Note: the PDK is modified. The flow below ran on IHP SG13G2 with a modified .lib file, in which the cells' delays, pin capacitances and power were randomly rescaled. The results are therefore not those of the original IHP SG13G2. The other PDK files (.lef, .gds, wire RC) are unchanged.

**src/rtl/seq_store.sv**
```systemverilog
// rtl/seq_store.sv - sequence register file, one synchronous write and one asynchronous read port
//
// Purpose: holds the captured code of every round played so far.
// Ports:
//   clk    in  clock
//   we     in  write enable
//   waddr  in  write address
//   wdata  in  write data
//   raddr  in  read address
//   rdata  out read data (combinational)
// Contents are not reset; the checker never reads an entry before writing it.

module seq_store #(
  parameter int DEPTH = 16,
  parameter int W     = 3,
  parameter int AW    = 4
) (
  input  logic          clk,
  input  logic          we,
  input  logic [AW-1:0] waddr,
  input  logic [W-1:0]  wdata,
  input  logic [AW-1:0] raddr,
  output logic [W-1:0]  rdata
);

  logic [W-1:0] mem [DEPTH];

  always_ff @(posedge clk) begin
    if (we) begin
      mem[waddr] <= wdata;
    end
  end

  assign rdata = mem[raddr];

endmodule

```
**config.mk**
```make
export PLATFORM = ihp-sg13g2
export DESIGN_NAME = seq_store
export DESIGN_NICKNAME = d
export VERILOG_FILES = /design/src/rtl/seq_store.sv
export SDC_FILE = /design/constraint.sdc
export NUM_CORES = 1
export LEC_CHECK = 0
export ABC_AREA = 1
export BUFFER_PORTS_ARGS = -buffer_cell sg13g2_buf_2
export CAP_MARGIN = 0
export CELL_PAD_IN_SITES_DETAIL_PLACEMENT = 0
export CELL_PAD_IN_SITES_GLOBAL_PLACEMENT = 1
export CORE_MARGIN = 30
export CORE_UTILIZATION = 40
export CTS_CLUSTER_DIAMETER = 50
export DETAILED_ROUTE_END_ITERATION = 12
export LIB_FILES = /design/modified/sg13g2_stdcell_typ_1p20V_25C.lib
export PLACE_DENSITY = 0.7
export SLEW_MARGIN = 0
export SYNTH_ARGS = -nofsm -noshare
export SYNTH_HDL_FRONTEND = slang
export SYNTH_SLANG_ARGS = --single-unit
```
**constraint.sdc**
```tcl
create_clock -name clk -period 1.28 [get_ports clk]
set_clock_uncertainty 0.2 [all_clocks]
set_input_delay 0.128 -clock clk [delete_from_list [all_inputs] [get_ports clk]]
set_output_delay 0.128 -clock clk [all_outputs]
set_load 0.01 [all_outputs]
```
**ihp-sg13g2_excerpts/config.mk**
```make
# Excerpt of ihp-sg13g2/config.mk
# The design's config.mk overrides what is set with ?=.
export DONT_USE_CELLS += \
sg13g2_lgcp_1 \
sg13g2_sighold \
sg13g2_slgcp_1 \
sg13g2_dfrbp_2
export IO_PLACER_V ?= Metal2
export IO_PLACER_H ?= Metal3
export CORE_MARGIN ?= 17.5
export PLACE_DENSITY ?= 0.65
export MIN_ROUTING_LAYER    ?= Metal2
export MAX_ROUTING_LAYER    ?= Metal5
```
**ihp-sg13g2_excerpts/tech.lef**
```lef
# Excerpt of ihp-sg13g2/lef/sg13g2_tech.lef
LAYER Metal2
  TYPE ROUTING ;
  DIRECTION VERTICAL ;
  PITCH 0.48 ;
  WIDTH 0.20 ;
END Metal2
LAYER Metal3
  TYPE ROUTING ;
  DIRECTION HORIZONTAL ;
  PITCH 0.42 ;
  WIDTH 0.20 ;
END Metal3
LAYER Metal4
  TYPE ROUTING ;
  DIRECTION VERTICAL ;
  PITCH 0.48 ;
  WIDTH 0.20 ;
END Metal4
LAYER Metal5
  TYPE ROUTING ;
  DIRECTION HORIZONTAL ;
  PITCH 0.42 ;
  WIDTH 0.20 ;
END Metal5
# Excerpt of ihp-sg13g2/lef/sg13g2_stdcell.lef
SITE CoreSite
  CLASS CORE ;
  SIZE 0.48 BY 3.78 ;
END CoreSite
```
**ihp-sg13g2_excerpts/setRC.tcl**
```tcl
# Excerpt of ihp-sg13g2/setRC.tcl
# kohm/um and pF/um, for estimates until the routed wires are extracted.
set_layer_rc -layer Metal2 -resistance 2.53519E-03 -capacitance 1.69121E-04
set_layer_rc -layer Metal3 -resistance 1.54329E-03 -capacitance 1.82832E-04
set_layer_rc -layer Metal4 -resistance 6.31424E-04 -capacitance 1.66454E-04
set_layer_rc -layer Metal5 -resistance 6.84051E-04 -capacitance 8.57431E-05
set_wire_rc -signal -resistance 2.07259E-03 -capacitance 1.73072E-04
set_wire_rc -clock -resistance 2.48603E-03 -capacitance 1.44812E-04
```
**ihp-sg13g2_excerpts/modified/cells.lib**
```liberty
/* Modified .lib (not the original IHP SG13G2 values) */
/* An excerpt, not the whole library; the values are the modified ones that the flow read. It holds,
   for a selection of cell families, the type with the most total area after synthesis. It also
   covers part of the worst setup path after synthesis. Some of that path's arcs have their delay
   table, with only the index points near the path's slews and loads. The other tables are samples,
   cut to their first index points. Everything else is left out. */
/* /design/modified/sg13g2_stdcell_typ_1p20V_25C.lib (modified) */
library (sg13g2_stdcell_typ_1p20V_25C) {
  delay_model : table_lookup;
  capacitive_load_unit (1,pf);
  leakage_power_unit : "1pW";
  time_unit : "1ns";
  voltage_unit : "1V";
  nom_voltage : 1.2;
  power_lut_template (POWER_7x7ds1) {
    variable_1 : input_transition_time;
    variable_2 : total_output_net_capacitance;
  }
  lu_table_template (TIMING_DELAY_7x7ds1) {
    variable_1 : input_net_transition;
    variable_2 : total_output_net_capacitance;
  }
  power_lut_template (passive_POWER_7x1ds1) {
    variable_1 : input_transition_time;
  }
  cell (sg13g2_a21oi_1) {
    area : 9.072;
    cell_leakage_power : 82.4234;
    pin (Y) {
      direction : "output";
      function : "!((A1*A2)+B1)";
      timing () {
        related_pin : "A1";
        timing_sense : negative_unate;
        timing_type : combinational;
        cell_rise (TIMING_DELAY_7x7ds1) {
          index_1 ("0.0186, 0.0966, 0.174");
          index_2 ("0.001, 0.0234");
          values ( \
            "0.0675507, 0.257332", \
            "0.104613, 0.304073", \
            "0.124901, 0.343371" \
          );
        }
      }
    }
    pin (A1) {
      direction : "input";
      capacitance : 0.0037674;
      rise_capacitance : 0.0037324;
      fall_capacitance : 0.0038024;
    }
    pin (A2) {
      direction : "input";
      capacitance : 0.00381186;
      rise_capacitance : 0.00386977;
      fall_capacitance : 0.00375395;
    }
    pin (B1) {
      direction : "input";
      capacitance : 0.00359786;
      rise_capacitance : 0.003686;
      fall_capacitance : 0.00350974;
    }
  }
  cell (sg13g2_and3_1) {
    area : 12.7008;
    cell_leakage_power : 153.995;
    pin (X) {
      direction : "output";
      function : "(A*B*C)";
      timing () {
        related_pin : "A";
        timing_sense : positive_unate;
        timing_type : combinational;
        cell_rise (TIMING_DELAY_7x7ds1) {
          index_1 ("0.0186, 0.0966");
          index_2 ("0.001, 0.0234");
          values ( \
            "0.0746173, 0.137372", \
            "0.101011, 0.164189" \
          );
        }
      }
    }
    pin (A) {
      direction : "input";
      capacitance : 0.00286536;
      rise_capacitance : 0.00285732;
      fall_capacitance : 0.0028734;
    }
    pin (B) {
      direction : "input";
      capacitance : 0.00284128;
      rise_capacitance : 0.00288888;
      fall_capacitance : 0.00279369;
    }
    pin (C) {
      direction : "input";
      capacitance : 0.0028504;
      rise_capacitance : 0.00291157;
      fall_capacitance : 0.00278924;
    }
  }
  cell (sg13g2_buf_1) {
    area : 7.2576;
    cell_leakage_power : 115.833;
    pin (X) {
      direction : "output";
      function : "A";
    }
    pin (A) {
      direction : "input";
      capacitance : 0.00319138;
      rise_capacitance : 0.00323275;
      fall_capacitance : 0.00315001;
    }
  }
  cell (sg13g2_buf_2) {
    area : 9.072;
    pin (X) {
      direction : "output";
      function : "A";
      timing () {
        related_pin : "A";
        timing_sense : positive_unate;
        timing_type : combinational;
        cell_rise (TIMING_DELAY_7x7ds1) {
          index_1 ("0.0186, 0.0966, 0.174");
          index_2 ("0.001, 0.0468");
          values ( \
            "0.0499008, 0.11232", \
            "0.0832225, 0.146603", \
            "0.104782, 0.169482" \
          );
        }
      }
    }
    pin (A) {
      direction : "input";
      capacitance : 0.00369316;
      rise_capacitance : 0.00375483;
      fall_capacitance : 0.00363148;
    }
  }
  cell (sg13g2_dfrbpq_1) {
    area : 48.9888;
    cell_leakage_power : 617.724;
    pin (Q) {
      direction : "output";
      function : "IQ";
      timing () {
        related_pin : "CLK";
        timing_sense : non_unate;
        timing_type : rising_edge;
        cell_rise (TIMING_DELAY_7x7ds1) {
          index_1 ("0.0186, 0.0966, 0.174");
          index_2 ("0.001, 0.0234");
          values ( \
            "0.12036, 0.170598", \
            "0.14929, 0.199971", \
            "0.169055, 0.219643" \
          );
        }
      }
    }
    pin (CLK) {
      direction : "input";
      capacitance : 0.00310204;
      rise_capacitance : 0.00332567;
      fall_capacitance : 0.00284114;
      internal_power () {
        rise_power (passive_POWER_7x1ds1) {
          index_1 ("0.0186, 0.0966, 0.174");
          values ( \
            "0.0119305, 0.0115133, 0.0115419" \
          );
        }
      }
    }
    pin (D) {
      direction : "input";
      capacitance : 0.00158997;
      rise_capacitance : 0.00157867;
      fall_capacitance : 0.00160129;
    }
    pin (RESET_B) {
      direction : "input";
      capacitance : 0.00569706;
      rise_capacitance : 0.00570818;
      fall_capacitance : 0.00568779;
    }
    ff (IQ,IQN) {
      clear : "RESET_B'";
      clocked_on : "CLK";
      next_state : "D";
    }
  }
  cell (sg13g2_inv_1) {
    area : 5.4432;
    cell_leakage_power : 80.6441;
    pin (Y) {
      direction : "output";
      function : "!(A)";
    }
    pin (A) {
      direction : "input";
      capacitance : 0.00278143;
      rise_capacitance : 0.00283162;
      fall_capacitance : 0.00273124;
    }
  }
  cell (sg13g2_inv_2) {
    area : 7.2576;
    pin (Y) {
      direction : "output";
      function : "!(A)";
      timing () {
        related_pin : "A";
        timing_sense : negative_unate;
        timing_type : combinational;
        cell_rise (TIMING_DELAY_7x7ds1) {
          index_1 ("0.0186, 0.0966, 0.174");
          index_2 ("0.001, 0.0468, 0.078");
          values ( \
            "0.01967, 0.0927323, 0.140304", \
            "0.0370299, 0.139388, 0.188867", \
            "0.0454592, 0.176116, 0.231532" \
          );
        }
      }
    }
    pin (A) {
      direction : "input";
      capacitance : 0.00550463;
      rise_capacitance : 0.00560311;
      fall_capacitance : 0.00540615;
    }
  }
  cell (sg13g2_nand2_1) {
    area : 7.2576;
    cell_leakage_power : 91.8075;
    pin (Y) {
      direction : "output";
      function : "!(A*B)";
      timing () {
        related_pin : "A";
        timing_sense : negative_unate;
        timing_type : combinational;
        cell_fall (TIMING_DELAY_7x7ds1) {
          index_1 ("0.0186, 0.0966, 0.174");
          index_2 ("0.001, 0.0234, 0.039");
          values ( \
            "0.0337672, 0.139039, 0.210429", \
            "0.0592829, 0.185471, 0.257798", \
            "0.0736654, 0.225342, 0.302613" \
          );
        }
      }
      internal_power () {
        related_pin : "B";
        rise_power (POWER_7x7ds1) {
          index_1 ("0.0186, 0.0966");
          index_2 ("0.001, 0.0234, 0.039");
          values ( \
            "0.00232096, 0.00249651, 0.00246714", \
            "0.00213945, 0.00233454, 0.00234072" \
          );
        }
      }
    }
    pin (A) {
      direction : "input";
      capacitance : 0.00352083;
      rise_capacitance : 0.00357172;
      fall_capacitance : 0.00346995;
    }
    pin (B) {
      direction : "input";
      capacitance : 0.00363331;
      rise_capacitance : 0.00377716;
      fall_capacitance : 0.00348944;
    }
  }
  cell (sg13g2_nor2_1) {
    area : 7.2576;
    cell_leakage_power : 83.7527;
    pin (Y) {
      direction : "output";
      function : "!(A+B)";
      timing () {
        related_pin : "B";
        timing_sense : negative_unate;
        timing_type : combinational;
        cell_rise (TIMING_DELAY_7x7ds1) {
          index_1 ("0.0186, 0.0966, 0.174");
          index_2 ("0.001, 0.0234");
          values ( \
            "0.0336715, 0.15949", \
            "0.0554024, 0.193029", \
            "0.0671405, 0.224627" \
          );
        }
      }
      internal_power () {
        related_pin : "B";
        rise_power (POWER_7x7ds1) {
          index_1 ("0.0186, 0.0966");
          index_2 ("0.001, 0.0234, 0.039");
          values ( \
            "0.00324202, 0.0038484, 0.00385204", \
            "0.00312094, 0.00348078, 0.00353233" \
          );
        }
      }
    }
    pin (A) {
      direction : "input";
      capacitance : 0.00425695;
      rise_capacitance : 0.00421705;
      fall_capacitance : 0.00429685;
    }
    pin (B) {
      direction : "input";
      capacitance : 0.00408668;
      rise_capacitance : 0.00418988;
      fall_capacitance : 0.00398348;
    }
  }
  cell (sg13g2_o21ai_1) {
    area : 9.072;
    cell_leakage_power : 140.57;
    pin (Y) {
      direction : "output";
      function : "!((A1+A2)*B1)";
      timing () {
        related_pin : "A1";
        timing_sense : negative_unate;
        timing_type : combinational;
        cell_rise (TIMING_DELAY_7x7ds1) {
          index_1 ("0.0186, 0.0966, 0.174");
          index_2 ("0.001, 0.0234, 0.039");
          values ( \
            "0.0735256, 0.24599, 0.364082", \
            "0.104883, 0.281635, 0.400039", \
            "0.125272, 0.312142, 0.430979" \
          );
        }
      }
    }
    pin (A1) {
      direction : "input";
      capacitance : 0.0034727;
      rise_capacitance : 0.00356811;
      fall_capacitance : 0.00337729;
    }
    pin (A2) {
      direction : "input";
      capacitance : 0.00344082;
      rise_capacitance : 0.00363337;
      fall_capacitance : 0.00324827;
    }
    pin (B1) {
      direction : "input";
      capacitance : 0.00330592;
      rise_capacitance : 0.00339861;
      fall_capacitance : 0.00321323;
    }
  }
  cell (sg13g2_tiehi) {
    area : 7.2576;
    cell_leakage_power : 61.5501;
    pin (L_HI) {
      direction : "output";
      function : "1";
    }
  }
}
```
# results with the modified .lib
-- Word level (Yosys, flattened, before mapping)
Memory sizes are Yosys's and may differ from the RTL's.
Index checks and enable logic that the tools add are counted.
Widths: inputs -> output; s select.
- add/subtract/negate cells: 0
- $mul: 0
- divide/modulo/power cells: 0
- magnitude comparators: 0
- equal/unequal tests: 0
- shift-type cells: 0
- muxes and demuxes: 2
- bitwise operators: 0
- reduce and logical (&&, ||, !) cells: 0
- operators by type and width (kind ; count):
    $mux 1 ; 2
- bits in registers: 0
- bits in latches: 0
- bits in writable memories: 48
- memory bits (read-only): 0
- input port bits: 13
- logic and storage cells: 3
- memories: 1
- memories (memory ; words ; bits a word ; read ports ; clocked after Yosys merged registers in ; wr ports ; RTL line ; source):
    mem ; 16 ; 3 ; 1 ; 0 ; 1 ; 26 ; logic [W-1:0] mem [DEPTH];

-- Longest topological paths before layout
- word-level depth: 2
- gate-level depth with buffers: 8

-- Worst setup path before layout
Ideal clock, no wire load.
- kind: input to output
- from: input port raddr[2]
- to: output port rdata[1]
- arrival time: 0.681 ns
- data required time: 0.952 ns
- setup slack: 0.271 ns
- cell stages on the path: 7
- path through: inv_2 buf_2 nand2_1 nor2b_1 nor3_1 nor3_1 nor2_1
- cells in the longest elaborated chain, start to end: 1
- ends and longest elaborated chain (element ; RTL line ; source):
    start, declared ; 22 ; input logic [AW-1:0] raddr,
    $mem_v2 16x3 ; -- ;
    end, declared ; 23 ; output logic [W-1:0] rdata
No other way between the ends.

-- Worst setup path after layout
- from: memory mem[10][0]
- to: output port rdata[0]
- cells in the longest elaborated chain, start to end: 1
- ends and longest elaborated chain (element ; RTL line):
    start, declared ; 26
    $mem_v2 16x3 ; --
No other way between the ends.

-- Use of the excerpt's cells after synthesis
- cells by type (cell type ; count ; total area (um2)):
    dfrbpq_1 ; 48 ; 2351.5
    nor2_1 ; 79 ; 573.4
    nand2_1 ; 54 ; 391.9
    a21oi_1 ; 34 ; 308.4
    o21ai_1 ; 22 ; 199.6
    inv_1 ; 16 ; 87.1
    buf_1 ; 5 ; 36.3
    buf_2 ; 3 ; 27.2
    and3_1 ; 2 ; 25.4
    inv_2 ; 2 ; 14.5
    tiehi ; 1 ; 7.3
    types not in the excerpt (6) ; 34 ; 315.7
    all cells ; 300 ; 4338.2

-- Slew, load and delay along the worst setup path after synthesis
Ideal clock, no wire load.
- kind: input to output
- input arrival: 0.1280 ns
- arc by arc (cell type ; pins ; transitions ; input slew (ns) ; fanout ; load (pF) ; arc delay (ns)):
    inv_2 ; A->Y ; fall->rise ; 0.0000 ; 6 ; 0.0241 ; 0.0489
    buf_2 ; A->X ; rise->rise ; 0.0577 ; 10 ; 0.0378 ; 0.1172
    nand2_1 ; A->Y ; rise->fall ; 0.0776 ; 1 ; 0.0031 ; 0.0646
    nor2b_1 ; B_N->Y ; fall->fall ; 0.0464 ; 1 ; 0.0042 ; 0.0748
    nor3_1 ; B->Y ; fall->rise ; 0.0268 ; 1 ; 0.0042 ; 0.0974
    nor3_1 ; B->Y ; rise->fall ; 0.0916 ; 1 ; 0.0040 ; 0.0595
    nor2_1 ; B->Y ; fall->rise ; 0.0370 ; 1 ; 0.0100 ; 0.0905
- arrival time: 0.6809 ns
- data required time: 0.9520 ns
- setup slack: 0.2711 ns

# results with the modified .lib
==> results.yml <==
yosys:
  yosys_register_bits: 48
  synth.largest_area_cell: "dfrbpq_1"
  synth_cell_types: 17
  synth_common_cells: "79 x nor2_1, 54 x nand2_1, 48 x dfrbpq_1"
  yosys.area_share.simple_pct: 30.1
  yosysWarningCount: 1
  synth_comb_area_leader: "simple AND/OR/NAND/NOR gates"
  synth_xor_area_share_pct: 0
  synthTopCellsByArea: "dfrbpq_1 54%, nor2_1 13%, nand2_1 9.0%"
  ys.flop_type: "dfrbpq_1"
  synth_cells: 300
  ys_seq_area_share_pct: 54.2
  post_synth_mux_area_share_pct: 0
  synth.most_common_cell: "nor2_1"
  yosys.area.top_type_share_pct: 54.2
  synth_compound_area_share_pct: 11.7
  synth_area_sq_um: 4340
  syn_avg_cell_area_sq_um: 14.5
cts:
  cts_buffer_depth: 2
  cts_buffers: 9
  clockRootBuffer: "buf_4"
  worstSkewPairLatency_ns: 0.22
  cts_tree: "done"
  cts_sinks: 48
  cts.clk_slew.worst_paths_ns: 0.04
  cts_max_level: 3
timing:
  layout_setup_ws_ns: 0.0332
  drv_fanout: 0
  rsz0062_at_grt: "yes"
  fmax_mhz: 802
  fin_crit_sh_pct: 97.4
  finalSetupViolCount: 0
  drv_slew: 0
  hold-worst-slack_ns: 0.0590
  finalHoldViolCount: 0
  finalCriticalPeriod_ns: 1.25
  tightest_slew_ns: 0.263
  relSlewSlack_pct: 89.5
  setup-tns-final_ns: 0
power_and_ir_drop:
  p_int_uw: 3120
  power_leakage_uw: 0.369
  vdd_drop_max_mv: 5.14
  seq_power_share_pct: 71.1
  netSwitchingFraction_pct: 20.0
  p_per_area_nw_per_um2: 734
  switchingPower_uw: 779
  power.share.clock_pct: 14.7
  p_comb_share_pct: 14.2
placement:
  place_ws_ns: 0.0481
  place_area_sq_um: 5120
  hpwl_microns: 6540
  io_buffers: 15
  gp_congestion: 0.462
setup_path:
  crit_start: "mem[10][0]"
  critical_path_arrival_ns: 0.92
  crit_chain: "inv_2, o21ai_1, nand2_1, nand2_1, nand3_1, nand2_2, buf_2"
  critPathSlowestCell: "dfrbpq_1"
  max_stage_delay_ns: 0.14
  worstPathMaxFanout: 2
  cp.required_ns: 0.95
  path_class: "register to output port"
  cp-start-kind: "register"
  cp-end-kind: "output port"
  reg2reg_from: "mem[10][0]"
  crit_buf_inv: 2
  crit_family: "simple AND/OR/NAND/NOR gates"
  cpMostUsedCell: "nand2_1"
detailed_routing:
  drtIter0Drc: 97
  drc: 0
  antenna_left: 0
  num_vias: 2083
  wl_metal2_microns: 4220
  firstDrtPassIters: 4
  metal4RoutedLength_microns: 160
  routedWlPerCell_microns: 20.4
  maxUsedRoutingLayer: "Metal4"
  routed_wirelength_microns: 8210
  wl_metal3_microns: 3840
  viasPerCell: 5.18
die:
  initial_core_util_pct: 41.0
  die_area_sq_um: 26900
  taps: 0
  core_sq_um: 10600
  die_h_microns: 164
  ioPinCount: 16
  fp.dieW_microns: 164
  rows: 27
min_path:
  hp-class: "register to register"
  min-delay-start: "mem[4][2]"
global_routing:
  antenna_found_initial: 0
  grt_pass1_wl_microns: 13100
  grt.total_usage_pct: 4.44
  grt_overflow: 0
  grt_pass1_vias: 2185
  grt_max_degree: 9
cells_and_area:
  largest_registers: "mem x48"
  stdcell_area_sq_um: 5310
  area_growth_pct: 22.4
  antennaDiodeCount: 0
  regMostFlops: "mem"
  utilization_pct: 50.2
  largest_reg_flops: 48
  drive_above_1_share_pct: 10.7
  final_nets: 417
job:
  maxCapViolations: 0
outcome:
  status: "complete, no violations"
==> worst min-delay path: stages (launching register included) <==
cell	delay, ns
dfrbpq_1	0.15
nand2_1	0.05
o21ai_1	0.04
==> per-layer routing <==
metal | vias to the layer above | GRT usage (%)
Metal5 | - | 0
Metal4 | 0 | 0
Metal3 | 21 | 7.44
Metal2 | 900 | 10.6
Metal1 | 1162 | -
==> placed cells by master (no fill, tap or decap), types with 3 or more instances in the layout <==
cell,Yosys,final
nor2_1,79,78
nand2_1,54,53
dfrbpq_1,48,48
tiehi,1,48
a21oi_1,34,34
buf_1,5,25
o21ai_1,22,22
buf_2,3,20
inv_1,16,13
nand3_1,11,11
nor3_1,11,11
buf_4,0,10
nor2b_1,6,6
buf_8,0,6
inv_2,2,5
nand2b_1,3,3
==> final timing paths <==
| kind | endpoint | slack (ns) | cells after the start |
|---|---|---|---|
| worst max register to register | mem[10][0] | 0.65 | 3 |
| worst max-delay path | rdata[0] | 0.03 | 7 |
| worst min-delay path | mem[4][2] | 0.06 | 2 |
| worst min register to register | mem[4][2] | 0.06 | 2 |
==> kinds of logic after synthesis <==
logic type / Yosys count
AOI/OAI and AO/OA: 56
buffers and inverters: 26
DFF: 48
other: 1
and+or+nand+nor: 169
==> power groups by stage <==
stage          clock network [uW]  registers (uW)  logic (uW)
2_1_floorplan                   0            2750         405
4_1_cts                       597            2780         543
6_report                      573            2770         552
3_5_place_dp                    0            2800         536
3_3_place_gp                    0            2800         529
5_1_grt                       648            2800         626
==> stage by stage <==
| stage | cells | power [uW] |
|---|---|---|
| 6_report | 402 | 3900 |
| 2_1_floorplan | 347 | 3150 |
| 3_3_place_gp | 389 | 3330 |
| 4_1_cts | 400 | 3920 |
| 3_5_place_dp | 389 | 3340 |
| 5_1_grt | 402 | 4070 |
==> final cells by class <==
type	count	area, sq um
clock buffer	9	131
fill	654	5270
inverter	18	107
multi-input combinational	225	1820
sequential	48	2350
tie	48	348
timing repair buffer	54	552
==> timing repair <==
item                                   4_1_cts  5_1_grt
hold buffers                                 2        0
setup endpoints to repair                    2        3
endpoints found under the hold margin        2        0
pin swaps                                    8       10
gates resized for setup                      1        4
setup buffers                                0        2
gates cloned                                 0        0
No activity file was read; power rests on OpenSTA's default activity.
